### src/rtl/serial_adder_sequencer.sv
//==============================================================================
// serial_adder_sequencer: feeds two WIDTH-bit operands to an external 2-bit
// slice adder one pair per clock, LSB first, and assembles sum and carry-out.
// Optional macro: SERIAL_ADDER_OVERFLOW_EN adds a registered o_overflow port.
// Revision: 1.0
//==============================================================================
`default_nettype none

module serial_adder_sequencer #(
   parameter int WIDTH = 8
) (
   input  logic             i_clk,
   input  logic             i_rst,
   input  logic             i_start,
   input  logic [WIDTH-1:0] i_opA,
   input  logic [WIDTH-1:0] i_opB,
   input  logic             i_carry,
`ifdef SERIAL_ADDER_OVERFLOW_EN
   output logic             o_overflow,
`endif
   output logic             o_busy,
   output logic             o_done,
   output logic [WIDTH-1:0] o_sum,
   output logic             o_carry,
   output logic             o_bitA0,
   output logic             o_bitA1,
   output logic             o_bitB0,
   output logic             o_bitB1,
   output logic             o_slice_carry,
   input  logic             i_sum0,
   input  logic             i_sum1,
   input  logic             i_slice_carry
);

   localparam int N  = WIDTH / 2;
   localparam int CW = (N > 1) ? $clog2(N) : 1;

   typedef enum logic [1:0] {
      IDLE = 2'd0,
      RUN  = 2'd1,
      DONE = 2'd2
   } state_t;

   state_t           state;
   logic [WIDTH-1:0] a_sh;
   logic [WIDTH-1:0] b_sh;
   logic             carry_reg;
   logic [CW-1:0]    count;
   logic [WIDTH-1:0] next_sum;
   logic             last_pair;

   // New pair enters at the top so the LSB pair ends up in bits [1:0] after N shifts.
   generate
      if (WIDTH == 2) begin : g_sum_narrow
         assign next_sum = {i_sum1, i_sum0};
      end else begin : g_sum_wide
         assign next_sum = {i_sum1, i_sum0, o_sum[WIDTH-1:2]};
      end
   endgenerate

   assign last_pair = (count == CW'(N - 1));

`ifdef SERIAL_ADDER_OVERFLOW_EN
   logic a_msb;
   logic b_msb;
`endif

   always_ff @(posedge i_clk or posedge i_rst) begin
      if (i_rst) begin
         state     <= IDLE;
         a_sh      <= '0;
         b_sh      <= '0;
         carry_reg <= 1'b0;
         count     <= '0;
         o_sum     <= '0;
         o_carry   <= 1'b0;
`ifdef SERIAL_ADDER_OVERFLOW_EN
         a_msb      <= 1'b0;
         b_msb      <= 1'b0;
         o_overflow <= 1'b0;
`endif
      end else begin
         case (state)
            IDLE: begin
               if (i_start) begin
                  a_sh      <= i_opA;
                  b_sh      <= i_opB;
                  carry_reg <= i_carry;
                  count     <= '0;
                  o_sum     <= '0;
                  o_carry   <= 1'b0;
`ifdef SERIAL_ADDER_OVERFLOW_EN
                  a_msb      <= i_opA[WIDTH-1];
                  b_msb      <= i_opB[WIDTH-1];
                  o_overflow <= 1'b0;
`endif
                  state     <= RUN;
               end
            end
            RUN: begin
               o_sum     <= next_sum;
               a_sh      <= a_sh >> 2;
               b_sh      <= b_sh >> 2;
               carry_reg <= i_slice_carry;
               count     <= count + CW'(1);
               if (last_pair) begin
                  o_carry <= i_slice_carry;
`ifdef SERIAL_ADDER_OVERFLOW_EN
                  // i_sum1 becomes the sum MSB on this final edge.
                  o_overflow <= (a_msb == b_msb) && (i_sum1 != a_msb);
`endif
                  state   <= DONE;
               end
            end
            DONE: begin
               state <= IDLE;
            end
            default: begin
               state <= IDLE;
            end
         endcase
      end
   end

   assign o_busy        = (state != IDLE);
   assign o_done        = (state == DONE);
   assign o_bitA0       = (state == RUN) & a_sh[0];
   assign o_bitA1       = (state == RUN) & a_sh[1];
   assign o_bitB0       = (state == RUN) & b_sh[0];
   assign o_bitB1       = (state == RUN) & b_sh[1];
   assign o_slice_carry = (state == RUN) & carry_reg;

endmodule

`default_nettype wire

### config.mk
export PLATFORM = asap7
export DESIGN_NAME = serial_adder_sequencer
export DESIGN_NICKNAME = d
export VERILOG_FILES = /design/src/rtl/serial_adder_sequencer.sv
export SDC_FILE = /design/constraint.sdc
export NUM_CORES = 1
export LEC_CHECK = 0
export ABC_AREA = 1
export BUFFER_PORTS_ARGS = -buffer_cell BUFx2_ASAP7_75t_R
export CORE_ASPECT_RATIO = 0.5
export CORE_MARGIN = 3
export CORE_UTILIZATION = 55
export CORNER = TC
export DETAILED_ROUTE_END_ITERATION = 10
export PLACE_DENSITY = 0.88
export SETUP_SLACK_MARGIN = 40.0
export SYNTH_ARGS = -nofsm -noshare
export SYNTH_HDL_FRONTEND = slang
export SYNTH_SLANG_ARGS = --single-unit
### constraint.sdc
# times in ps, capacitances in fF
create_clock -name i_clk -period 260 [get_ports i_clk]
set_clock_uncertainty 10 [all_clocks]
set_input_delay 52 -clock i_clk [delete_from_list [all_inputs] [get_ports i_clk]]
set_output_delay 52 -clock i_clk [all_outputs]
set_load 1 [all_outputs]
* Word level (Yosys, flattened, before mapping)
Index checks and enable logic that the tools add are counted. Widths: inputs -> output; s select.
Storage, ports and cells: bits in registers 30, latch bits 0, memory bits (writable) 0, ROM bits 0, input port bits 23, output and inout bits 16, word-level logic and storage cells 40, memories 0
Operators by class: add/subtract/negate cells 1, $mul 0, divide/modulo/power cells 0, $lt $le $gt $ge 0, equal/unequal tests 5, shift-type cells 0, multiplexer cells 16, bitwise gates (word level) 5, reductions and logical operators 6
Operators by type and width (count):
- $pmux 8 s2 | 3
- $mux 8 | 3
- $pmux 2 s2 | 2
- $mux 2 | 3
- $and 1x1->1 | 5
- $eq 2x2->1 const B | 2
- $ne 2x2->1 const B | 2
- $pmux 1 s2 | 2
- $reduce_and 2->1 | 2
- $reduce_bool 2->1 | 2
- $mux 1 | 3
- $reduce_and 3->1 | 1
- $add 2x1->2 const B | 1
- $eq 2x1->1 const B | 1
- $logic_not 2->1 | 1

* Longest topological paths before layout
Gate-level depths: netlist of run 1.
word-level depth 3, depth in mapped cells 6, gate-level depth less buffers 5

* Least setup slack after synthesis of run 1
No wires, ideal clock.
kind register -> register, start register state[0], end register a_sh[1], setup time 21.8 ps, arrival 185.5 ps, required time 228.2 ps, path slack 42.7 ps, stages on the path, launching flop included 7, buffers on the path 2, period minus slack after synthesis 217.3 ps, path through DFFASRHQNx1 > BUFx6f > INVx5 > OAI21x1 > INVx4 > BUFx12f > AOI21x1
Between the ends: longest elaborated chain between the ends 3, elaborated cells on any way between the ends 6, those cells by class eq/ne (2); mux (1); reduce/logical (3)
Ends and longest elaborated chain:
- from (decl) | RTL line 44 | state_t state;
- from (signal assigned) | RTL line 70 | state <= IDLE;
- from (signal assigned) | RTL line 97 | state <= RUN;
- from (signal assigned) | RTL line 112 | state <= DONE;
- $eq 2x1->1 or $logic_not 2->1 (tied branches) | RTL line 83 | case (state)
- $reduce_bool 2->1 (no source line) or $ne 2x2->1 (tied branches)
- $reduce_and 2->1 (no source line)
- to (signal assigned) | RTL line 86 | a_sh <= i_opA;
- to (signal assigned) | RTL line 102 | a_sh <= a_sh >> 2;
- to (decl) | RTL line 45 | logic [WIDTH-1:0] a_sh;
Several ways; a longest one is shown, not always the timed one. A chain may end at the register's enable or synchronous reset.

* Worst setup path in the final report of run 1
start register state[1], end output o_bitB1
Between the ends: longest elaborated chain between the ends 2
Ends and longest elaborated chain:
- $eq 2x1->1 | RTL line 130 | assign o_bitB1 = (state == RUN) & b_sh[1];
- $and 1x1->1 | RTL line 130
- to (decl) | RTL line 28 | output logic o_bitB1,
No other way between the ends.

==> results of run 1 <==
synth_stat cells, drive strengths merged:
| cell type | n | area [um^2] |
|---|---|---|
| NAND3 | 2 | 0.321 |
| OAI21 | 2 | 0.233 |
| NOR2 | 10 | 0.875 |
| AO22 | 12 | 1.75 |
| AO21 | 12 | 1.05 |
| INV | 18 | 0.889 |
| TIEHI | 1 | 0.0437 |
| AND3 | 2 | 0.175 |
| AOI21 | 13 | 1.52 |
| OA21 | 2 | 0.204 |
| NAND2 | 31 | 2.77 |
| OAI22 | 1 | 0.146 |
| BUF | 9 | 1.04 |
| AND2 | 14 | 1.22 |
| DFFASRHQN | 30 | 11.4 |
worst min-delay path by stage:
stage                         start                    to  slack, ps
2_1_floorplan              i_opA[6]   a_sh[6]$_DFFE_PP0P_         48
3_3_place_gp   count[1]$_DFFE_PP0P_  count[1]$_DFFE_PP0P_         52
3_5_place_dp   count[1]$_DFFE_PP0P_  count[1]$_DFFE_PP0P_         53
4_1_cts                    i_opB[7]   b_sh[7]$_DFFE_PP0P_          3
5_1_grt                    i_opA[7]   a_sh[7]$_DFFE_PP0P_          2
6_report                   i_opB[6]   b_sh[6]$_DFFE_PP0P_          7
per-layer routing:
metal	up-vias	global-route usage (%)	routed length (um)
M1	657	-	-
M2	951	7.46	184
M3	126	7.20	267
M4	36	2.79	79
M5	4	2.96	52
M6	0	0	1
M7	-	0	0
worst reg2reg max path: cells and delay by family (launching register included):
kind            cells  stage delay [ps]
buf+inv             5              103
flops               1               63
compound gates      2               47
stage by stage:
stage,std cells,worst slack [ps],TNS (ps)
floorplan,188,42.7,0
global placement,257,15.4,0
detailed placement,257,10.7,0
CTS,276,-6.14,-36.3
global route,282,-15.8,-101
finish,282,-8.02,-47.2
cell families after synthesis:
group	Yosys count	synth area share (%)
AND/OR/NAND/NOR	59	22.7
AO/OA/AOI/OAI	42	20.8
flip-flops	30	48.2
buffers and inverters	27	8.15
other	1	0.185
cell type report:
| type | instances | area, um^2 | area share [%] |
|---|---|---|---|
| Clock buffer | 8 | 0.816 | 2.54 |
| Inverter | 18 | 1.04 | 3.21 |
| Multi-Input combinational cell | 101 | 11.0 | 34.2 |
| Sequential cell | 30 | 11.4 | 35.3 |
| Tap cell | 32 | 0.933 | 2.90 |
| Tie cell | 30 | 1.31 | 4.07 |
| Timing Repair Buffer | 62 | 5.60 | 17.4 |
| Timing Repair inverter | 1 | 0.117 | 0.362 |
repair_timing:
action | CTS | global route
hold buffers | 0 | 1
setup buffers | 9 | 4
endpoints found under the setup margin | 33 | 40
hold endpoints to repair | 0 | 1
pin swaps | 9 | 11
cloned | 2 | 1
gates resized for setup | 35 | 16
power by group:
part           internal, W  total, W  switching, W
Combinational     0.000270  0.000549      0.000279
Sequential        0.000222  0.000267     0.0000446
Clock            0.0000520  0.000100     0.0000481
Total             0.000544  0.000916      0.000372
==> flow_summary.toml, run 1 <==
[die]
coreArea_um2 = 39.9
die-area_um2 = 162
fp.dieH_um = 10.6
io-pin-count = 39
rows = 16
die_w_um = 15.3
start_util_pct = 59.2

[final_layout]
nets = 272
drive_gt1_share_pct = 44.8
utilization_pct = 80.7
mostFrequentLayoutCells = "BUFx2, DFFASRHQNx1, TIEHIx1"
fill_cells = 160
area_growth_pct = 36.4
layout_commonest_cell = "BUFx2"
final_cell_area_um2 = 32.2
reg_top3 = "a_sh x8, b_sh x8, o_sum x8"
antenna_cells = 0

[worst_setup_path]
cp.required_ps = 198
crit_type = "reg -> out"
worstPathCellList = "BUFx6f, NAND2x2, NOR2x1, BUFx3"
path_buf_inv = 2
worst_r2r_endpoint = "count[1]$_DFFE_PP0P_"
cp-startpoint = "state[1]$_DFFE_PP0P_"
startpoint_type = "flop"
reg2reg_depth = 7
cp.arrival_ps = 206
crit_path_end_kind = "output port"
critPathMaxStageDelay_ps = 70
worstSetupPathDepth = 4
cp_slowest_cell = "DFFASRHQNx1"
ff2ff_setup_slack_ps = 21
setup.worst_path.end = "o_bitB1"
crit_fanout = 6
rr_startpoint = "state[0]$_DFFE_PP0P_"
crit_family = "flip-flops"

[timing]
max_clock_freq_mhz = 3730
setup_ws_ps = -8.02
max_slew_margin_pct = 72.4
worst_pin_slew_ps = 88.4
holdWs_ps = 6.52
finalCritPeriodShare_pct = 103
maxSlewViolCount = 0
hold_violations = 0
rsz0062_at_grt = "yes"
setup_viol = 7
fin_crit_ps = 268

[synth]
syn_area_um2 = 23.6
synth_cell_types = 21
synth_cells = 159
syn_area_per_cell_um2 = 0.148
yosysWarnings = 1
ys_ff_latch = 30
seq_area_frac_synth_pct = 48.2

[clock_network]
cts_tree = "done"
insertion_delay_ps = 53
clockBufferDepth = 2
cts_made_buffers = 5
cts-root-buf = "BUFx2"
clk_pin_slew_ps = 28
clkSinkCount = 30
htreeDepth = 2

[power]
p_leak_nw = 24.2
vdd_ir_drop_max_mv = 7.58
power.density_nw_per_um2 = 28400
p_total_w = 0.000916

[placement]
dp_hpwl_um = 394
place_congestion = 0.521
portBuffers = 38
placed_area_um2 = 28.4

[grt]
grt.total_usage_pct = 4.10
grt_pass1_vias = 1630
grt_max_degree = 31
overflow = 0
grt_pass1_wl_um = 827

[routing]
wire_per_inst_um = 2.07
route.detailed.drc = 0
via_count = 1774
wl_um = 585
ant_nets = 0
drtPass1Iterations = 3
vias_per_cell = 6.29
drtIter0Drc = 55

[status]
violations = "setup timing"
status = "finished, violations left"

[job]
drv_cap = 0

[worst_hold_path]
holdPathStages = 2
hold_path.class = "in -> reg"
Note: power is estimated with default switching activity, not from simulation.
==> inputs of run 2 (changes only) <==
--- a/config.mk
+++ b/config.mk
@@ -13,6 +13,7 @@
 export CORNER = TC
 export DETAILED_ROUTE_END_ITERATION = 10
 export PLACE_DENSITY = 0.88
+export REMOVE_ABC_BUFFERS = 1
 export SETUP_SLACK_MARGIN = 40.0
 export SYNTH_ARGS = -nofsm -noshare
 export SYNTH_HDL_FRONTEND = slang
==> run 2 against run 1 <==
  * Critical path depth decreased by 1
  * Largest power group unchanged
  * Power increased by 1.8%
  * Utilization increased by 0.66 points
  * Sequential share of layout area decreased by 0.29 points
  * Die area unchanged
  * The run still ends with setup timing unresolved
  * Critical path type unchanged
  * Flip-flop and latch count unchanged
  * First-iteration DRC count decreased by 36%
==> flow_summary.toml, run 2 (synthesized netlist as in run 1, its figures left out) <==
[grt]
grt_max_degree = 31
grt.total_usage_pct = 4.44
grt_pass1_vias = 1730
overflow = 0
grt_pass1_wl_um = 904

[worst_hold_path]
hp-start = "i_opB[7]"
holdPathStages = 2
hold_path.class = "in -> reg"

[routing]
via_count = 1828
drtPass1Iterations = 2
route.detailed.drc = 0
drtIter0Drc = 35
ant_nets = 0
vias_per_cell = 6.51
wl_um = 591
wire_per_inst_um = 2.10

[clock_network]
cts_made_buffers = 5
htreeDepth = 2
insertion_delay_ps = 51
clk_pin_slew_ps = 30
cts_tree = "done"
cts-root-buf = "BUFx2"
hold_buffers = 0
clockBufferDepth = 2
clkSinkCount = 30

[final_layout]
mostFrequentLayoutCells = "BUFx2, DFFASRHQNx1, TIEHIx1"
drive_gt1_share_pct = 45.0
fill_cells = 160
area_growth_pct = 37.6
reg_top3 = "a_sh x8, b_sh x8, o_sum x8"
final_cell_area_um2 = 32.5
layout_commonest_cell = "BUFx2"
nets = 271
antenna_cells = 0

[worst_setup_path]
cp.arrival_ps = 211
crit_fanout = 6
reg2reg_depth = 6
cp.required_ps = 198
startpoint_type = "flop"
crit_path_end_kind = "output port"
crit_type = "reg -> out"
cp-startpoint = "state[1]$_DFFE_PP0P_"
rr_startpoint = "state[0]$_DFFE_PP0P_"

[power]
power.density_nw_per_um2 = 28700
vdd_ir_drop_max_mv = 9.13
p_leak_nw = 24.3

[timing]
fin_crit_ps = 273
worst_pin_slew_ps = 93.8
rsz0062_at_grt = "yes"
hold_violations = 0
finalCritPeriodShare_pct = 105
setup_viol = 7
holdWs_ps = 5.75
max_slew_margin_pct = 70.7
max_clock_freq_mhz = 3660
setup_ws_ps = -13.4
maxSlewViolCount = 0

[die]
die-area_um2 = 162
start_util_pct = 59.2
rows = 16
coreArea_um2 = 39.9
io-pin-count = 39
die_w_um = 15.3
fp.dieH_um = 10.6

[placement]
placed_area_um2 = 28.3
dp_hpwl_um = 390
place_congestion = 0.526
portBuffers = 38

[job]
drv_cap = 0

[status]
status = "finished, violations left"
violations = "setup timing"
[run 2: changes by cell type in the layout (fill, tap and decap cells not counted), moves of 2 or more]
| cell | previous run | this run |
|---|---|---|
| AND2x2 | 8 | 6 |
| NAND2x2 | 5 | 3 |
| AND2x4 | 6 | 8 |
| INVx2 | 3 | 7 |
| BUFx12f | 0 | 2 |
| BUFx6f | 11 | 9 |
| INVx1 | 12 | 9 |
| NAND2x1 | 26 | 28 |
[run 2: metrics by stage]
stage | instances | utilization (%) | power, W | setup slack (ps) | TNS (ps)
finish | 281 | 81.4 | 0.000933 | -13.4 | -77.0
floorplan | 179 | - | 0.000583 | -58.4 | -1431
global placement | 257 | 70.9 | 0.000683 | 22.7 | 0
detailed placement | 257 | 70.9 | 0.000692 | 17.2 | 0
global route | 281 | 81.4 | 0.000964 | -20.7 | -134
CTS | 280 | 80.6 | 0.000913 | -11.7 | -66.6
[run 2: power breakdown]
part | internal [W] | total, W | switching [W]
clock network | 0.0000521 | 0.000100 | 0.0000482
logic | 0.000284 | 0.000561 | 0.000276
registers | 0.000222 | 0.000272 | 0.0000497
total | 0.000559 | 0.000933 | 0.000374
[run 2: area by class of cell]
class / instances / area [um^2] / area share, %
well taps: 32 / 0.933 / 2.87
flip-flops and latches: 30 / 11.4 / 35.0
repair buffers: 61 / 5.79 / 17.8
inverters: 18 / 0.991 / 3.05
multi-input cells: 102 / 11.3 / 34.7
clock buffers: 8 / 0.816 / 2.51
tie cells: 30 / 1.31 / 4.04
[run 2: per-layer routing]
metal  wire (um)  share of wire, %  GRT usage [%]
M2           199                34           9.28
M3           268                45           8.10
M4            78                13           2.21
M5            44               7.4           2.20
M6             0                 0              0
M7             0                 0              0
[run 2: path summary, 6_finish.rpt]
check                                         to  slack [ps]
setup / recovery                         o_bitB0         -13
hold / removal               b_sh[7]$_DFFE_PP0P_           6
setup reg to reg           carry_reg$_DFFE_PP0P_          15
hold reg to reg             count[1]$_DFFE_PP0P_          52
max in group asynchronous    a_sh[5]$_DFFE_PP0P_         187
min in group asynchronous   o_sum[0]$_DFFE_PP0P_          21
[run 2: timing repair]
| item | in CTS | in global routing |
|---|---|---|
| setup endpoints to repair | 36 | 44 |
| hold endpoints to repair | 0 | 0 |
| setup buffers | 10 | 1 |
| pin swaps | 5 | 7 |
| gates resized for setup | 37 | 12 |
| gates cloned | 5 | 0 |
[run 2: critical path: stages, from the launching register on]
cell	delay, ps
DFFASRHQNx1	82
NAND2x2	37
NOR2x1	18
BUFx3	21
